<file path="src/rtl/alu_pkg.sv">
// Shared definitions for the bit-serial ALU sequencer: op codes, FSM states,
// default width and the parallel logic-op helper used by the fast path.
package alu_pkg;

  localparam int ALU_WIDTH = 24;

  localparam logic [2:0] OP_AND = 3'b000;
  localparam logic [2:0] OP_OR  = 3'b001;
  localparam logic [2:0] OP_ADD = 3'b010;
  localparam logic [2:0] OP_SLT = 3'b011;
  localparam logic [2:0] OP_XOR = 3'b100;

  typedef enum logic [1:0] {
    IDLE  = 2'd0,
    SHIFT = 2'd1,
    FIXUP = 2'd2,
    DONE  = 2'd3
  } state_e;

  function automatic logic is_arith(input logic [2:0] op);
    return (op == OP_ADD) || (op == OP_SLT);
  endfunction

  // Whole-word version of the slice's logic ops; reserved codes yield zero.
  function automatic logic [ALU_WIDTH-1:0] fast_logic(input logic [ALU_WIDTH-1:0] a,
                                                     input logic [ALU_WIDTH-1:0] b,
                                                     input logic binv,
                                                     input logic [2:0] op);
    logic [ALU_WIDTH-1:0] bx;
    bx = b ^ {ALU_WIDTH{binv}};
    case (op)
      OP_AND:  return a & bx;
      OP_OR:   return a | bx;
      OP_XOR:  return a ^ bx;
      default: return '0;
    endcase
  endfunction

endpackage

</file>
<file path="src/rtl/alu_serial_seq_if.sv">
// Request/result handshake bundle between issue, the serial ALU and writeback.
interface alu_serial_seq_if
  import alu_pkg::*;
#(
  parameter int WIDTH = ALU_WIDTH
) ();

  logic             InValid;
  logic             InReady;
  logic [WIDTH-1:0] A;
  logic [WIDTH-1:0] B;
  logic [2:0]       Op;
  logic             BNeg;
  logic             OutValid;
  logic             OutReady;
  logic [WIDTH-1:0] Result;
  logic             CarryOut;
  logic             Overflow;
  logic             Zero;

  modport master (
    output InValid, A, B, Op, BNeg, OutReady,
    input  InReady, OutValid, Result, CarryOut, Overflow, Zero
  );

  modport slave (
    input  InValid, A, B, Op, BNeg, OutReady,
    output InReady, OutValid, Result, CarryOut, Overflow, Zero
  );

endinterface

</file>
<file path="src/rtl/alu_bit_slice.sv">
// Combinational 1-bit ALU slice; the sequencer feeds it one bit per cycle.
module alu_bit_slice
  import alu_pkg::*;
(
  input  logic       a,
  input  logic       b,
  input  logic       cin,
  input  logic       binv,
  input  logic [2:0] op,
  output logic       res,
  output logic       cout
);

  logic bx;
  logic sum;

  assign bx   = b ^ binv;
  assign sum  = a ^ bx ^ cin;
  assign cout = (a & bx) | (cin & (a ^ bx));

  always_comb begin
    res = 1'b0;
    case (op)
      OP_AND:  res = a & bx;
      OP_OR:   res = a | bx;
      OP_XOR:  res = a ^ bx;
      OP_ADD,
      OP_SLT:  res = sum;
      default: res = 1'b0;
    endcase
  end

endmodule

</file>
<file path="src/rtl/alu_serial_seq.sv">
// Bit-serial ALU sequencer: runs one alu_bit_slice LSB-first over WIDTH cycles.
// Define ALU_FASTLOGIC_EN to compute AND/OR/XOR/reserved ops in one cycle.
module alu_serial_seq
  import alu_pkg::*;
#(
  parameter int WIDTH = ALU_WIDTH,
  parameter int CNT_W = 5
) (
  input  logic             Clock,
  input  logic             ResetN,
  alu_serial_seq_if.slave  bus
);

  state_e             state_q, state_d;
  logic [CNT_W-1:0]   cnt_q, cnt_d;
  logic [WIDTH-1:0]   a_q, a_d;
  logic [WIDTH-1:0]   b_q, b_d;
  logic [WIDTH-1:0]   res_q, res_d;
  logic [2:0]         op_q, op_d;
  logic               binv_q, binv_d;
  logic               carry_q, carry_d;
  logic               cmsb_q, cmsb_d;
  logic               nz_q, nz_d;

  logic               slice_res;
  logic               slice_cout;
  logic               less;
  logic               done;
  logic               arith;

  alu_bit_slice u_slice (
    .a    (a_q[0]),
    .b    (b_q[0]),
    .cin  (carry_q),
    .binv (binv_q),
    .op   (op_q),
    .res  (slice_res),
    .cout (slice_cout)
  );

  always_ff @(posedge Clock or negedge ResetN) begin
    if (!ResetN) begin
      state_q <= IDLE;
      cnt_q   <= '0;
      a_q     <= '0;
      b_q     <= '0;
      res_q   <= '0;
      op_q    <= OP_AND;
      binv_q  <= 1'b0;
      carry_q <= 1'b0;
      cmsb_q  <= 1'b0;
      nz_q    <= 1'b0;
    end else begin
      state_q <= state_d;
      cnt_q   <= cnt_d;
      a_q     <= a_d;
      b_q     <= b_d;
      res_q   <= res_d;
      op_q    <= op_d;
      binv_q  <= binv_d;
      carry_q <= carry_d;
      cmsb_q  <= cmsb_d;
      nz_q    <= nz_d;
    end
  end

  always_comb begin
    state_d = state_q;
    cnt_d   = cnt_q;
    a_d     = a_q;
    b_d     = b_q;
    res_d   = res_q;
    op_d    = op_q;
    binv_d  = binv_q;
    carry_d = carry_q;
    cmsb_d  = cmsb_q;
    nz_d    = nz_q;
    less    = 1'b0;

    case (state_q)
      IDLE: begin
        if (bus.InValid) begin
          a_d     = bus.A;
          b_d     = bus.B;
          op_d    = bus.Op;
          binv_d  = bus.BNeg | (bus.Op == OP_SLT);
          carry_d = bus.BNeg | (bus.Op == OP_SLT);
          cnt_d   = '0;
          cmsb_d  = 1'b0;
          res_d   = '0;
          nz_d    = 1'b0;
          state_d = SHIFT;
`ifdef ALU_FASTLOGIC_EN
          if (!is_arith(bus.Op)) begin
            res_d   = fast_logic(bus.A, bus.B, bus.BNeg, bus.Op);
            nz_d    = |fast_logic(bus.A, bus.B, bus.BNeg, bus.Op);
            carry_d = 1'b0;
            state_d = DONE;
          end
`endif
        end
      end

      // Slice output enters at the MSB so the word is aligned after WIDTH shifts.
      SHIFT: begin
        res_d   = {slice_res, res_q[WIDTH-1:1]};
        a_d     = a_q >> 1;
        b_d     = b_q >> 1;
        carry_d = slice_cout;
        nz_d    = nz_q | slice_res;
        if (cnt_q == CNT_W'(WIDTH - 1)) begin
          cmsb_d  = carry_q;
          state_d = (op_q == OP_SLT) ? FIXUP : DONE;
        end else begin
          cnt_d = cnt_q + CNT_W'(1);
        end
      end

      // Sign of the difference, corrected for overflow, is the less-than bit.
      FIXUP: begin
        less    = res_q[WIDTH-1] ^ cmsb_q ^ carry_q;
        res_d   = {{(WIDTH-1){1'b0}}, less};
        nz_d    = less;
        state_d = DONE;
      end

      DONE: begin
        if (bus.OutReady) begin
          state_d = IDLE;
        end
      end

      default: state_d = IDLE;
    endcase
  end

  assign done  = (state_q == DONE);
  assign arith = is_arith(op_q);

  assign bus.InReady  = ResetN && (state_q == IDLE);
  assign bus.OutValid = done;
  assign bus.Result   = res_q;
  assign bus.CarryOut = done & arith & carry_q;
  assign bus.Overflow = done & arith & (cmsb_q ^ carry_q);
  assign bus.Zero     = done & ~nz_q;

endmodule

</file>
<file path="src/flat_wrapper.sv">
// flat-port wrapper written by rule: the top's interface ports become plain ports
module alu_serial_seq_flat import alu_pkg::*;
#(
  parameter int WIDTH = ALU_WIDTH,
  parameter int CNT_W = 5
)
  (Clock, ResetN, bus_InValid, bus_A, bus_B, bus_Op, bus_BNeg, bus_OutReady, bus_InReady, bus_OutValid, bus_Result, bus_CarryOut, bus_Overflow, bus_Zero);
  alu_serial_seq_if #(.WIDTH(WIDTH)) bus_i ();
  input  logic Clock;
  input  logic ResetN;
  input wire logic [$bits(bus_i.InValid)-1:0] bus_InValid;
  input wire logic [$bits(bus_i.A)-1:0] bus_A;
  input wire logic [$bits(bus_i.B)-1:0] bus_B;
  input wire logic [$bits(bus_i.Op)-1:0] bus_Op;
  input wire logic [$bits(bus_i.BNeg)-1:0] bus_BNeg;
  input wire logic [$bits(bus_i.OutReady)-1:0] bus_OutReady;
  output wire logic [$bits(bus_i.InReady)-1:0] bus_InReady;
  output wire logic [$bits(bus_i.OutValid)-1:0] bus_OutValid;
  output wire logic [$bits(bus_i.Result)-1:0] bus_Result;
  output wire logic [$bits(bus_i.CarryOut)-1:0] bus_CarryOut;
  output wire logic [$bits(bus_i.Overflow)-1:0] bus_Overflow;
  output wire logic [$bits(bus_i.Zero)-1:0] bus_Zero;
  assign bus_i.InValid = bus_InValid;
  assign bus_i.A = bus_A;
  assign bus_i.B = bus_B;
  assign bus_i.Op = bus_Op;
  assign bus_i.BNeg = bus_BNeg;
  assign bus_i.OutReady = bus_OutReady;
  assign bus_InReady = bus_i.InReady;
  assign bus_OutValid = bus_i.OutValid;
  assign bus_Result = bus_i.Result;
  assign bus_CarryOut = bus_i.CarryOut;
  assign bus_Overflow = bus_i.Overflow;
  assign bus_Zero = bus_i.Zero;
  alu_serial_seq #(.WIDTH(WIDTH), .CNT_W(CNT_W)) u_core (.Clock(Clock), .ResetN(ResetN), .bus(bus_i));
endmodule
</file>
<file path="config.mk">
export PLATFORM = asap7
export DESIGN_NAME = alu_serial_seq_flat
export DESIGN_NICKNAME = d
export VERILOG_FILES = /design/src/rtl/alu_pkg.sv /design/src/rtl/alu_serial_seq_if.sv /design/src/rtl/alu_bit_slice.sv /design/src/rtl/alu_serial_seq.sv /design/src/flat_wrapper.sv
export SDC_FILE = /design/constraint.sdc
export NUM_CORES = 1
export LEC_CHECK = 0
export BUFFER_PORTS_ARGS = -buffer_cell BUFx3_ASAP7_75t_R
export CAP_MARGIN = 15
export CORE_MARGIN = 1.5
export CORE_UTILIZATION = 38
export CORNER = BC
export DETAILED_ROUTE_END_ITERATION = 8
export GPL_TIMING_DRIVEN = 1
export SKIP_LAST_GASP = 1
export SYNTH_ARGS = -nofsm -noshare
export SYNTH_HDL_FRONTEND = slang
export SYNTH_SLANG_ARGS = --single-unit
</file>
<file path="constraint.sdc">
# times in ps, capacitances in fF
create_clock -name Clock -period 480 [get_ports Clock]
set_input_delay 0 -clock Clock [delete_from_list [all_inputs] [get_ports Clock]]
set_output_delay 0 -clock Clock [all_outputs]
set_load 2 [all_outputs]
</file>
# After elaboration in Yosys (flattened, before gate mapping)
# Index checks and enable logic that the tools add are counted.
[classes] bitwise_logic=17 mux=21 eq_ne=13 n_addsub=1 n_reduce_logical=13
[ops] cell="$pmux W24 S2" count=2
[ops] cell="$mux W24" count=3
[ops] cell="$pmux W24 S3" count=1
[ops] cell="$mux W5" count=2
[ops] cell="$pmux W5 S2" count=1
[ops] cell="$eq A3 B2 Y1 const B" count=3
[ops] cell="$reduce_and A3 Y1" count=3
[ops] cell="$pmux W2 S4" count=1
[ops] cell="$and A1 B1 Y1" count=6
[ops] cell="$mux W2" count=3
[ops] cell="$ne A2 B2 Y1 const B" count=3
[ops] cell="$reduce_and A2 Y1" count=3
[ops] cell="$xor A1 B1 Y1" count=6
[ops] cell="$add A5 B1 Y5 const B" count=1
[ops] cell="$eq A5 B5 Y1 const B" count=1
[ops] cell="$eq A2 B2 Y1 const B" count=2
[ops] cell="$mux W1" count=4
[ops] cell="$or A1 B1 Y1" count=4
[ops] cell="$pmux W1 S2" count=2
[ops] cell="$pmux W1 S4" count=1
[ops] cell="$eq A3 B1 Y1 const B" count=1
[ops] cell="$eq A3 B3 Y1 const B" count=1
[ops] cell="$logic_not A3 Y1" count=1
[ops] cell="$pmux W1 S3" count=1
[ops] cell="other kinds (9)" count=9
[word_totals] regBits=86 wordCells=75 out_inout_bits=29

# Logic depth before layout (Yosys ltp)
# Gate-level depths: netlist of run 1.
[logic_depth] depth_word=6 mapped_depth=6 mapped_depth_nobuf=6

# Modules after synthesis
# From an unflattened synthesis of run 1, not the netlist that was laid out.
[unflattened] hier_cells=448 hier_area_um2=64.881
[modules_own_cells] mod="alu_serial_seq" n_inst=1 seq_area_each_um2=32.601 area_each_um2=63.613 cells_per_inst=436
[modules_own_cells] mod="alu_bit_slice" n_inst=1 seq_area_each_um2=0.000 area_each_um2=1.268 cells_per_inst=12

# Least setup slack after synthesis of run 1
# No wires, ideal clock.
[synth_timing] kind="reg-to-reg" start="register u_core.binv_q" end="register u_core.res_q[23], in the netlist u_core.bus.Result[23]" required_ps=465.3 period_less_slack_ps=171.9 setup_time_ps=14.7 slack_ps=308.1 arrival_ps=157.3 path_stages_with_launch=7 cell_sequence="DFFASRHQNx1 XNOR2x2 INVx1 FAx1 INVx1 AND4x1 OR3x1"
[synth_via] elab_chain_cells=5 elab_cells_between_ends=7 cone_classes="mux: 2; bitwise: 5"
[synth_lines] element="from (decl)" line_no="alu_serial_seq.sv:20" rtl="logic binv_q, binv_d;"
[synth_lines] element="from (signal assigned)" line_no="alu_serial_seq.sv:60" rtl="binv_q <= binv_d;"
[synth_lines] element="$xor A1 B1 Y1 (*)" line_no="alu_bit_slice.sv:17" rtl="assign bx = b ^ binv;"
[synth_lines] element="$xor A1 B1 Y1" line_no="alu_bit_slice.sv:18, alu_bit_slice.sv:26"
[synth_lines] element="$xor A1 B1 Y1" line_no="alu_bit_slice.sv:18" rtl="assign sum = a ^ bx ^ cin;"
[synth_lines] element="$pmux W1 S4 (*)" line_no="alu_bit_slice.sv:23" rtl="case (op)"
[synth_lines] element="$pmux W24 S3 (*)" line_no="alu_serial_seq.sv:80" rtl="case (state_q)"
[synth_lines] element="to (signal assigned)" line_no="alu_serial_seq.sv:58" rtl="res_q <= res_d;"
[synth_lines] element="to (decl)" line_no="alu_serial_seq.sv:18" rtl="logic [WIDTH-1:0] res_q, res_d;"
# Every way passes the cells marked *; elsewhere a longest branch is shown, timed or not.
# A chain may end at the register's enable or synchronous reset.

# Worst setup path after layout of run 1
[layout_timing] start="register u_core.state_q[1]" end="register u_core.a_q[23]"
[layout_via] elab_chain_cells=3 elab_cells_between_ends=6 cone_classes="eq/ne: 2; mux: 1; reduce/logical: 3"
[layout_lines] element="from (decl)" line_no="alu_serial_seq.sv:14" rtl="state_e state_q, state_d;"
[layout_lines] element="from (signal assigned)" line_no="alu_serial_seq.sv:54" rtl="state_q <= state_d;"
[layout_lines] element="$eq A2 B1 Y1 or $logic_not A2 Y1 (tied branches)" line_no="alu_serial_seq.sv:80"
[layout_lines] element="$reduce_bool A2 Y1 (no source line) or $ne A2 B2 Y1 (tied branches)"
[layout_lines] element="$reduce_and A2 Y1 (no source line)"
[layout_lines] element="to (signal assigned)" line_no="alu_serial_seq.sv:45" rtl="a_q <= '0;"
[layout_lines] element="to (signal assigned)" line_no="alu_serial_seq.sv:56" rtl="a_q <= a_d;"
[layout_lines] element="to (decl)" line_no="alu_serial_seq.sv:16" rtl="logic [WIDTH-1:0] a_q, a_d;"
# Parallel ways exist; a longest one is shown, timed or not.

==> results of run 1 <==
repair_timing:
item,4_1_cts,5_1_grt
hold buffers,138,27
resized for setup,0,0
hold endpoints to repair,130,14
layout make-up:
| type | count | area [µm²] | share of cell area, % |
|---|---|---|---|
| tie | 86 | 3.76 | 4.19 |
| multi-input combinational | 231 | 24.9 | 27.7 |
| timing repair buffer | 252 | 19.9 | 22.1 |
| clock buffer | 13 | 1.79 | 2.00 |
| sequential | 86 | 32.6 | 36.3 |
| tap | 94 | 2.74 | 3.05 |
| clock inverter | 3 | 0.262 | 0.292 |
| inverter | 88 | 3.88 | 4.32 |
synthesized netlist by cell type:
| library cell | number |
|---|---|
| XNOR2x2 | 3 |
| NAND2x1 | 4 |
| BUFx3 | 4 |
| BUFx2 | 29 |
| OAI21x1 | 1 |
| AOI21x1 | 47 |
| OA21x2 | 6 |
| AO32x1 | 24 |
| NAND3x1 | 1 |
| AND2x2 | 6 |
| AO22x1 | 2 |
| NOR3x1 | 1 |
| INVx1 | 86 |
| AND4x1 | 4 |
| OR5x1 | 1 |
| OA211x2 | 51 |
| DFFASRHQNx1 | 86 |
| OR3x1 | 51 |
| BUFx6f | 1 |
| NAND2x2 | 2 |
| OAI22x1 | 2 |
| XOR2x2 | 1 |
| NOR2x1 | 4 |
| FAx1 | 1 |
| AO21x1 | 8 |
| INVx2 | 2 |
| OR2x2 | 3 |
| OR4x1 | 2 |
| AND3x1 | 6 |
| TIEHIx1 | 1 |
power by group:
part	internal [mW]	switching, mW	total, mW
clock network	0.100	0.0960	0.196
logic	0.501	0.461	0.962
registers	0.469	0.112	0.581
placed cells by master, fill, tap and decap left out, types with 3 or more instances in the layout:
cell / Yosys / routed
NAND2x1: 4 / 4
XNOR2x2: 3 / 3
AND3x1: 6 / 6
OR2x2: 3 / 3
NOR2x1: 4 / 4
AND2x2: 6 / 6
AO32x1: 24 / 24
BUFx2: 29 / 165
DFFASRHQNx1: 86 / 86
OA21x2: 6 / 6
INVx1: 86 / 86
BUFx3: 4 / 86
AOI21x1: 47 / 47
AO21x1: 8 / 7
BUFx12: 0 / 3
AND4x1: 4 / 4
TIEHIx1: 1 / 86
OR3x1: 51 / 51
OA211x2: 51 / 51
BUFx4: 0 / 9
logic make-up after synthesis:
kind of cell / count (synthesis) / share of synthesized area (%)
other cells: 1 / 0.0683
simple gates: 85 / 12.2
flops: 86 / 50.9
buf+inv: 122 / 10.1
xor+xnor: 4 / 1.00
fa+ha+maj: 1 / 0.319
compound gates: 141 / 25.3
flip-flops by register name (all words and copies together), names as in the netlist:
| signal | cells |
|---|---|
| u_core.a_q | 24 |
| u_core.b_q | 24 |
| u_core.binv_q | 1 |
| u_core.bus.Result | 24 |
| u_core.carry_q | 1 |
| u_core.cmsb_q | 1 |
| u_core.cnt_q | 5 |
| u_core.nz_q | 1 |
| u_core.op_q | 3 |
| u_core.state_q | 2 |
worst register-to-register path: stages, from the launching register on:
cell,delay (ps)
DFFASRHQNx1,111
INVx1,23
AO21x2,69
AO22x1,89
BUFx2,15
metrics by stage:
| step | utilization [%] | setup WS (ps) | hold slack [ps] |
|---|---|---|---|
| 2_1_floorplan | - | 308 | -16.9 |
| 3_3_place_gp | 45.8 | 197 | 15.2 |
| 3_5_place_dp | 46.0 | 195 | 9.45 |
| 4_1_cts | 53.4 | 187 | -25.0 |
| 5_1_grt | 54.6 | 166 | -0.471 |
| 6_report | 54.6 | 171 | 1.04 |
routing by layer:
| metal | global-route usage [%] | vias to the layer above |
|---|---|---|
| M1 | - | 2058 |
| M2 | 15.1 | 2990 |
| M3 | 14.6 | 276 |
| M4 | 1.54 | 76 |
| M5 | 2.68 | 0 |
| M6 | 0 | 0 |
| M7 | 0 | - |
path summary, 6_finish.rpt:
check	endpoint	slack [ps]	depth (start not counted)
min reg2reg	u_core.a_q[5]$_DFFE_PN0P_	38	1
max	u_core.a_q[23]$_DFFE_PN0P_	171	4
min	u_core.b_q[1]$_DFFE_PN0P_	1	6
min in group asynchronous	u_core.bus.Result[11]$_DFFE_PN0P_	6	5
max in group asynchronous	u_core.a_q[7]$_DFFE_PN0P_	440	6
max reg2reg	u_core.a_q[23]$_DFFE_PN0P_	171	4
==> impl_metrics.json, run 1 <==
{
  "status": "finished, final reports clean",
  "power_density_mw_per_mm2": 19400,
  "period_needed_ps": 309,
  "synth_top_cell_by_area": "DFFASRHQNx1",
  "die_w_um": 16.0,
  "report.final.slew_viol_count": 0,
  "route.m4.wl_um": 94,
  "hold_path.class": "in2reg",
  "ir_drop_mv": 5.00,
  "start_util_pct": 38.9,
  "postCtsSetupBuffers": 0,
  "tightest_slew_ps": 251,
  "vias_per_cell": 6.33,
  "p_leak_nw": 42.7,
  "slew_headroom_pct": 21.7,
  "fp.dieArea_um2": 255,
  "fmax_ghz": 3.23,
  "clock_sinks": 86,
  "crit_buf_inv": 2,
  "cpMaxStageDelayCell": "DFFASRHQNx1",
  "drt_iter0_drc": 183,
  "clockRootBuffer": "BUFx4",
  "via_count": 5400,
  "rsz0062_at_grt": "no",
  "synth_top_area_share_pct": 50.9,
  "overflow": 0,
  "fin_cells": 853,
  "hold_viol": 0,
  "stdcell_area_um2": 89.8,
  "cap_violations": 0,
  "fillCellCount": 873,
  "critPathMaxFanout": 49,
  "crit_chain": "INVx1, AO21x2, AO22x1, BUFx2",
  "synthDistinctLibCells": 30,
  "setup_tns_ps": 0,
  "area_delta_synth_final_pct": 40.3,
  "top_layer": "M5",
  "htree_num_levels": 3,
  "drt_pass1_iterations": 4,
  "syn_area_um2": 64.0,
  "grt_usage_pct": 6.98,
  "globalplace.congestion": 0.534,
  "clk_latency_ps": 48,
  "hold_start": "bus_B[1]",
  "crit_start": "u_core.state_q[1]$_DFFE_PN0P_",
  "timing.final.crit_share_pct": 64.4,
  "core-area_um2": 164,
  "end_kind": "flip-flop",
  "diodes": 0,
  "drtAntennaViolNets": 0,
  "fin_nets": 811,
  "cp-start-kind": "flip-flop",
  "grt_max_degree": 60,
  "rr_startpoint": "u_core.state_q[1]$_DFFE_PN0P_",
  "m3_length_um": 759,
  "placed_area_um2": 75.7,
  "total_power_mw": 1.74,
  "ios": 85,
  "cts_made_buffers": 9,
  "wl_um": 1460,
  "path_class": "reg2reg",
  "m2_length_um": 538,
  "yosys_warnings": 1,
  "path_clk_slew_ps": 19,
  "hpwl_um": 899,
  "cts_tree": "done",
  "finClkSkew_ps": 2.96,
  "cp_data_required_time_ps": 525,
  "dieHeight_um": 16.0,
  "io_buffers": 84,
  "slowest_delay_ps": 111,
  "grt_pass1_vias": 5067,
  "setup_viol": 0,
  "ys_seq_area_share_pct": 50.9,
  "cp.arrival_ps": 355,
  "clock_path_buffers": 2,
  "layout-drive-gt1-share_pct": 45.2,
  "synth-seq-cells": 86,
  "drcViolationCount": 0,
  "syn_inst": 440,
  "ys_top_cells_by_area": "DFFASRHQNx1, OA211x2, AOI21x1",
  "syn_area_per_cell_um2": 0.145,
  "dp_cells": 672,
  "routedWlPerCell_um": 1.71,
  "rows": 47,
  "crit_family": "compound AO/OA/AOI/OAI gates",
  "grt_pass1_wl_um": 2400
}
Note: power is estimated with default switching activity, not from simulation.
==> run 2: changes to the inputs <==
- clock period: 480 -> 290 ps (I/O delays scaled with it)
==> run 2 against run 1 <==
- the flow now finishes with violations (hold timing)
- sequential power up 63%
- non-clock buffer count down 7
- largest power group unchanged
- design area down 0.89%
- clock skew grew 0.29 ps
- cell count shrank 0.82%
- power rose by 64%
==> impl_metrics.json, run 2 (synthesized netlist as in run 1, its figures left out) <==
{
  "die_w_um": 16.0,
  "critPathMaxFanout": 28,
  "reg2reg_to": "u_core.b_q[21]$_DFFE_PN0P_",
  "overflow": 0,
  "path_clk_slew_ps": 22,
  "hold_viol": 1,
  "period_needed_ps": 261,
  "crit_buf_inv": 2,
  "crit_end": "u_core.b_q[21]$_DFFE_PN0P_",
  "fmax_ghz": 3.84,
  "area_delta_synth_final_pct": 39.0,
  "crit_cells": 5,
  "ir_drop_mv": 7.91,
  "fin_cells": 846,
  "multiInputGateArea_um2": 24.9,
  "grt_pass1_wl_um": 2420,
  "finalHoldWorstSlack_ps": -0.630,
  "clk_latency_ps": 49,
  "wl_um": 1470,
  "io_buffers": 84,
  "dieHeight_um": 16.0,
  "drt_pass1_iterations": 4,
  "tightest_slew_ps": 123,
  "routedWlPerCell_um": 1.74,
  "ff2ff_path_depth": 5,
  "htree_num_levels": 3,
  "report.final.slew_viol_count": 0,
  "clock_sinks": 86,
  "cap_violations": 0,
  "layout-drive-gt1-share_pct": 44.7,
  "layout_commonest_cell": "BUFx2",
  "timing.final.crit_share_pct": 89.9,
  "grt_max_degree": 71,
  "crit_chain": "INVx2, AND2x2, BUFx3, OA211x2, AOI21x1",
  "vias_per_cell": 6.40,
  "end_kind": "flip-flop",
  "dp_slack_ps": 45.1,
  "drt_iter0_drc": 137,
  "fp.dieArea_um2": 255,
  "path_class": "reg2reg",
  "rr_startpoint": "u_core.state_q[0]$_DFFE_PN0P_",
  "drcViolationCount": 0,
  "setup_ws_ps": 29.3,
  "crit_start": "u_core.state_q[0]$_DFFE_PN0P_",
  "grt_pass1_vias": 5092,
  "violations": "hold timing",
  "slew_headroom_pct": 61.7,
  "hpwl_um": 948,
  "p_leak_nw": 42.2,
  "rrSetupSlack_ps": 29,
  "fillCellCount": 900,
  "setup_tns_ps": 0,
  "cts_made_buffers": 9,
  "area.sequential_um2": 32.6,
  "drtAntennaViolNets": 0,
  "cp_data_required_time_ps": 323,
  "cp.arrival_ps": 294,
  "power_density_mw_per_mm2": 32000,
  "rsz0062_at_grt": "no",
  "start_util_pct": 38.9,
  "rows": 47,
  "status": "finished with violations",
  "hold_path.class": "in2reg",
  "clockRootBuffer": "BUFx4",
  "crit_family": "buffers and inverters",
  "finClkSkew_ps": 3.25,
  "cpMaxStageDelayCell": "DFFASRHQNx1",
  "slowest_delay_ps": 64,
  "via_count": 5411,
  "most-common-layout-cells": "BUFx2, BUFx3, INVx1, DFFASRHQNx1, TIEHIx1",
  "diodes": 0,
  "grt_usage_pct": 6.98,
  "final_util_pct": 54.1,
  "cts_tree": "done",
  "globalplace.congestion": 0.541,
  "clock_path_buffers": 2,
  "cp-start-kind": "flip-flop",
  "fin_nets": 804,
  "setup_viol": 0,
  "ios": 85,
  "core-area_um2": 164,
  "dp_cells": 677,
  "hold_start": "bus_B[10]"
}
## run 2: power breakdown
| group | switching [mW] | internal [mW] | leakage, nW |
|---|---|---|---|
| registers | 0.169 | 0.778 | 9.95 |
| logic | 0.782 | 0.830 | 30.8 |
| clock network | 0.152 | 0.141 | 1.42 |
## run 2: what timing repair did
action,4_1_cts,5_1_grt
hold buffers,140,13
endpoints found under the hold margin,146,11
setup buffers,0,0
resized for setup,0,0
## run 2: layout make-up
cell class | instances | share of cell area [%]
Inverter | 88 | 4.36
Multi-Input combinational cell | 231 | 28.0
Sequential cell | 86 | 36.6
Tap cell | 94 | 3.08
Clock inverter | 2 | 0.180
Tie cell | 86 | 4.23
Timing Repair Buffer | 245 | 21.7
Clock buffer | 14 | 1.85
## run 2: routing by layer
metal	vias up	part of all wire, %	wire (µm)	track usage [%]
M3	300	51	746	14.1
M4	68	7.4	109	1.66
M2	2999	38	554	15.9
M6	0	0	0	0
M5	0	3.9	57	2.32
M7	-	0	0	0
M1	2044	-	-	-
## run 2: how the worst min path moves through the flow
stage,to,slack (ps),cells after the start
floorplan,u_core.a_q[0]$_DFFE_PN0P_,-17,0
global placement,u_core.bus.Result[9]$_DFFE_PN0P_,4,1
detailed placement,u_core.bus.Result[10]$_DFFE_PN0P_,4,1
CTS,u_core.b_q[20]$_DFFE_PN0P_,-22,4
global route,u_core.a_q[15]$_DFFE_PN0P_,0.1,6
finish,u_core.b_q[10]$_DFFE_PN0P_,-0.6,6
## run 2: stage by stage
step | cell area (µm²) | power [mW]
floorplan | 67.7 | 2.31
finish | 89.0 | 2.85
detailed placement | 76.0 | 2.52
global route | 89.0 | 2.96
global placement | 76.0 | 2.49
CTS | 88.0 | 2.85
## run 2: worst reg2reg max path: cells and delay by family, from the launching register on
family                 cells  stage delay, ps
AO/OA/AOI/OAI              2              39
buffers and inverters      2              86
flip-flops                 1              64
AND/OR/NAND/NOR            1              57
==> run 3: changes to the inputs <==
- ABC_AREA: unset -> 1
==> run 3 against run 2 <==
- synthesized cell count up 0.45%
- the run now ends clean
- core utilization down 0.14 points
- first-iteration DRC count up 17%
- largest power group unchanged
- sequential power down 10%
- synthesized area up 3.2%
- wire length down 2.5%
- critical path depth up 3
- flip-flop and latch count unchanged
- die area up 2.6%
- worst setup slack better by 28 ps
==> impl_metrics.json, run 3 <==
{
  "dp_cells": 689,
  "dieHeight_um": 16.2,
  "fmax_ghz": 4.30,
  "synth-seq-cells": 86,
  "grt_max_degree": 54,
  "cap_violations": 0,
  "p_leak_nw": 45.7,
  "drcViolationCount": 0,
  "layout-drive-gt1-share_pct": 44.6,
  "reg2reg_to": "u_core.b_q[11]$_DFFE_PN0P_",
  "clockRootBuffer": "BUFx4",
  "synth-main-ff-cell": "DFFASRHQNx1",
  "start_util_pct": 38.8,
  "fp.dieArea_um2": 262,
  "fin_cells": 874,
  "yosys_warnings": 1,
  "via_count": 5187,
  "finClkSkew_ps": 3.23,
  "hold_viol": 0,
  "power_density_mw_per_mm2": 30000,
  "hold_start": "bus_A[0]",
  "vias_per_cell": 5.93,
  "netlist_top_cells_count": "DFFASRHQNx1, AO21x1, NOR2x1, AND2x2, AOI21x1",
  "path_class": "reg2reg",
  "synth_top_cell_by_area": "DFFASRHQNx1",
  "core-area_um2": 170,
  "cp-start-kind": "flip-flop",
  "setup_tns_ps": 0,
  "drt_pass1_iterations": 4,
  "finalHoldWorstSlack_ps": 0.952,
  "end_kind": "flip-flop",
  "status": "finished, final reports clean",
  "slowest_delay_ps": 55,
  "clk_latency_ps": 49,
  "hold_path.class": "in2reg",
  "drt_iter0_drc": 160,
  "yosysMostFrequentCell": "DFFASRHQNx1",
  "cts_tree": "done",
  "cp_data_required_time_ps": 325,
  "ys_seq_area_share_pct": 49.4,
  "placed_area_um2": 77.7,
  "ys_top_cells_by_area": "DFFASRHQNx1, AOI21x1, AO21x1",
  "clock_path_buffers": 2,
  "area_delta_synth_final_pct": 39.0,
  "syn_area_um2": 66.0,
  "die_w_um": 16.2,
  "path_clk_slew_ps": 20,
  "globalplace.congestion": 0.532,
  "stdcell_area_um2": 91.8,
  "synthDistinctLibCells": 32,
  "rsz0062_at_grt": "no",
  "ios": 85,
  "syn_area_per_cell_um2": 0.149,
  "hpwl_um": 934,
  "routedWlPerCell_um": 1.64,
  "rows": 48,
  "postCtsSetupBuffers": 0,
  "grt_pass1_vias": 4932,
  "overflow": 0,
  "io_buffers": 84,
  "asyncSetResetFlopFracSynth_pct": 100,
  "cpMaxStageDelayCell": "DFFASRHQNx1",
  "crit_chain": "INVx5, NAND2x2, INVx4, BUFx3, NOR2x1, BUFx2, AO21x1, AOI21x1",
  "timing.final.crit_share_pct": 80.2,
  "critPathMaxFanout": 43,
  "clock_sinks": 86,
  "cts_made_buffers": 9,
  "syn_inst": 442,
  "crit_family": "buffers and inverters",
  "grt_usage_pct": 6.66,
  "drtAntennaViolNets": 0,
  "most-common-layout-cells": "BUFx2, BUFx3, DFFASRHQNx1, TIEHIx1, AO21x1",
  "setup_viol": 0,
  "wl_um": 1430,
  "grt_pass1_wl_um": 2300,
  "synth_top_area_share_pct": 49.4,
  "crit_buf_inv": 4,
  "slew_headroom_pct": 41.4,
  "cp.arrival_ps": 267,
  "period_needed_ps": 233,
  "ir_drop_mv": 6.90,
  "setup_ws_ps": 57.4,
  "rrSetupSlack_ps": 57,
  "dp_slack_ps": 72.8,
  "hold-path-endpoint": "u_core.a_q[0]$_DFFE_PN0P_",
  "rr_startpoint": "u_core.state_q[0]$_DFFE_PN0P_",
  "ff2ff_path_depth": 8,
  "min_path_cells": 6,
  "layout_commonest_cell": "BUFx2",
  "htree_num_levels": 3,
  "diodes": 0,
  "report.final.slew_viol_count": 0,
  "tightest_slew_ps": 187,
  "fin_nets": 830
}
## run 3: cell types whose count changed after synthesis, sizes merged, moves of 3 or more
cell,delta
NOR2,+52
AO21,+47
XOR2,+3
OR3,-51
BUF,-6
OA211,-51
AND2,+43
OAI21,+6
NAND2,+6
INV,-38
OR2,-3
## run 3: cell type report
type,count,area [µm²]
tap,96,2.80
multi-input combinational,277,27.8
inverter,50,2.33
fill,912,78.3
clock inverter,4,0.350
tie,86,3.76
timing repair buffer,263,20.7
clock buffer,12,1.44
sequential,86,32.6
## run 3: worst max path at each step
stage	startpoint	endpoint	slack [ps]	cells past startpoint
floorplan	u_core.cnt_q[0]$_DFFE_PN0P_	u_core.cnt_q[1]$_DFFE_PN0P_	122	6
global placement	u_core.state_q[0]$_DFFE_PN0P_	u_core.a_q[6]$_DFFE_PN0P_	76	7
detailed placement	u_core.state_q[0]$_DFFE_PN0P_	u_core.a_q[4]$_DFFE_PN0P_	73	7
CTS	u_core.state_q[0]$_DFFE_PN0P_	u_core.a_q[4]$_DFFE_PN0P_	57	8
global route	u_core.state_q[0]$_DFFE_PN0P_	u_core.b_q[21]$_DFFE_PN0P_	44	8
finish	u_core.state_q[0]$_DFFE_PN0P_	u_core.b_q[11]$_DFFE_PN0P_	57	8
## run 3: cell families after synthesis
logic type / share of synthesized area, %
AO/OA/AOI/OAI: 23.4
AND/OR/NAND/NOR: 17.1
flip-flops: 49.4
buffers and inverters: 8.52
XOR/XNOR: 1.21
adder cells (fa/ha/maj): 0.309
other: 0.0662
## run 3: report_power, final
group | switching (mW) | total [mW] | internal, mW
Clock | 0.161 | 0.290 | 0.130
Combinational | 0.863 | 1.61 | 0.743
Sequential | 0.117 | 0.852 | 0.735
Total | 1.14 | 2.75 | 1.61
## run 3: repair_timing
action / CTS / global route
endpoints found under the hold margin: 109 / 15
setup endpoints to repair: 0 / 0
hold buffers: 143 / 26
resized for setup: 0 / 0
## run 3: worst min-delay path: cells and delay by family
family / cells / cell delay, ps
AO/OA/AOI/OAI: 2 / 20
AND/OR/NAND/NOR: 1 / 8
buffers and inverters: 3 / 34
## run 3: through the flow
step                      power, mW  util (%)
after global routing           2.86      54.0
after floorplan                2.20         -
after detailed placement       2.33      45.7
final                          2.75      54.0
after CTS                      2.74      52.9
after global placement         2.31      45.7
## run 3: per-layer routing
| layer | wire (µm) | global-route usage, % |
|---|---|---|
| M2 | 553 | 15.2 |
| M3 | 700 | 13.0 |
| M4 | 111 | 1.65 |
| M5 | 67 | 2.77 |
| M6 | 0 | 0 |
| M7 | 0 | 0 |
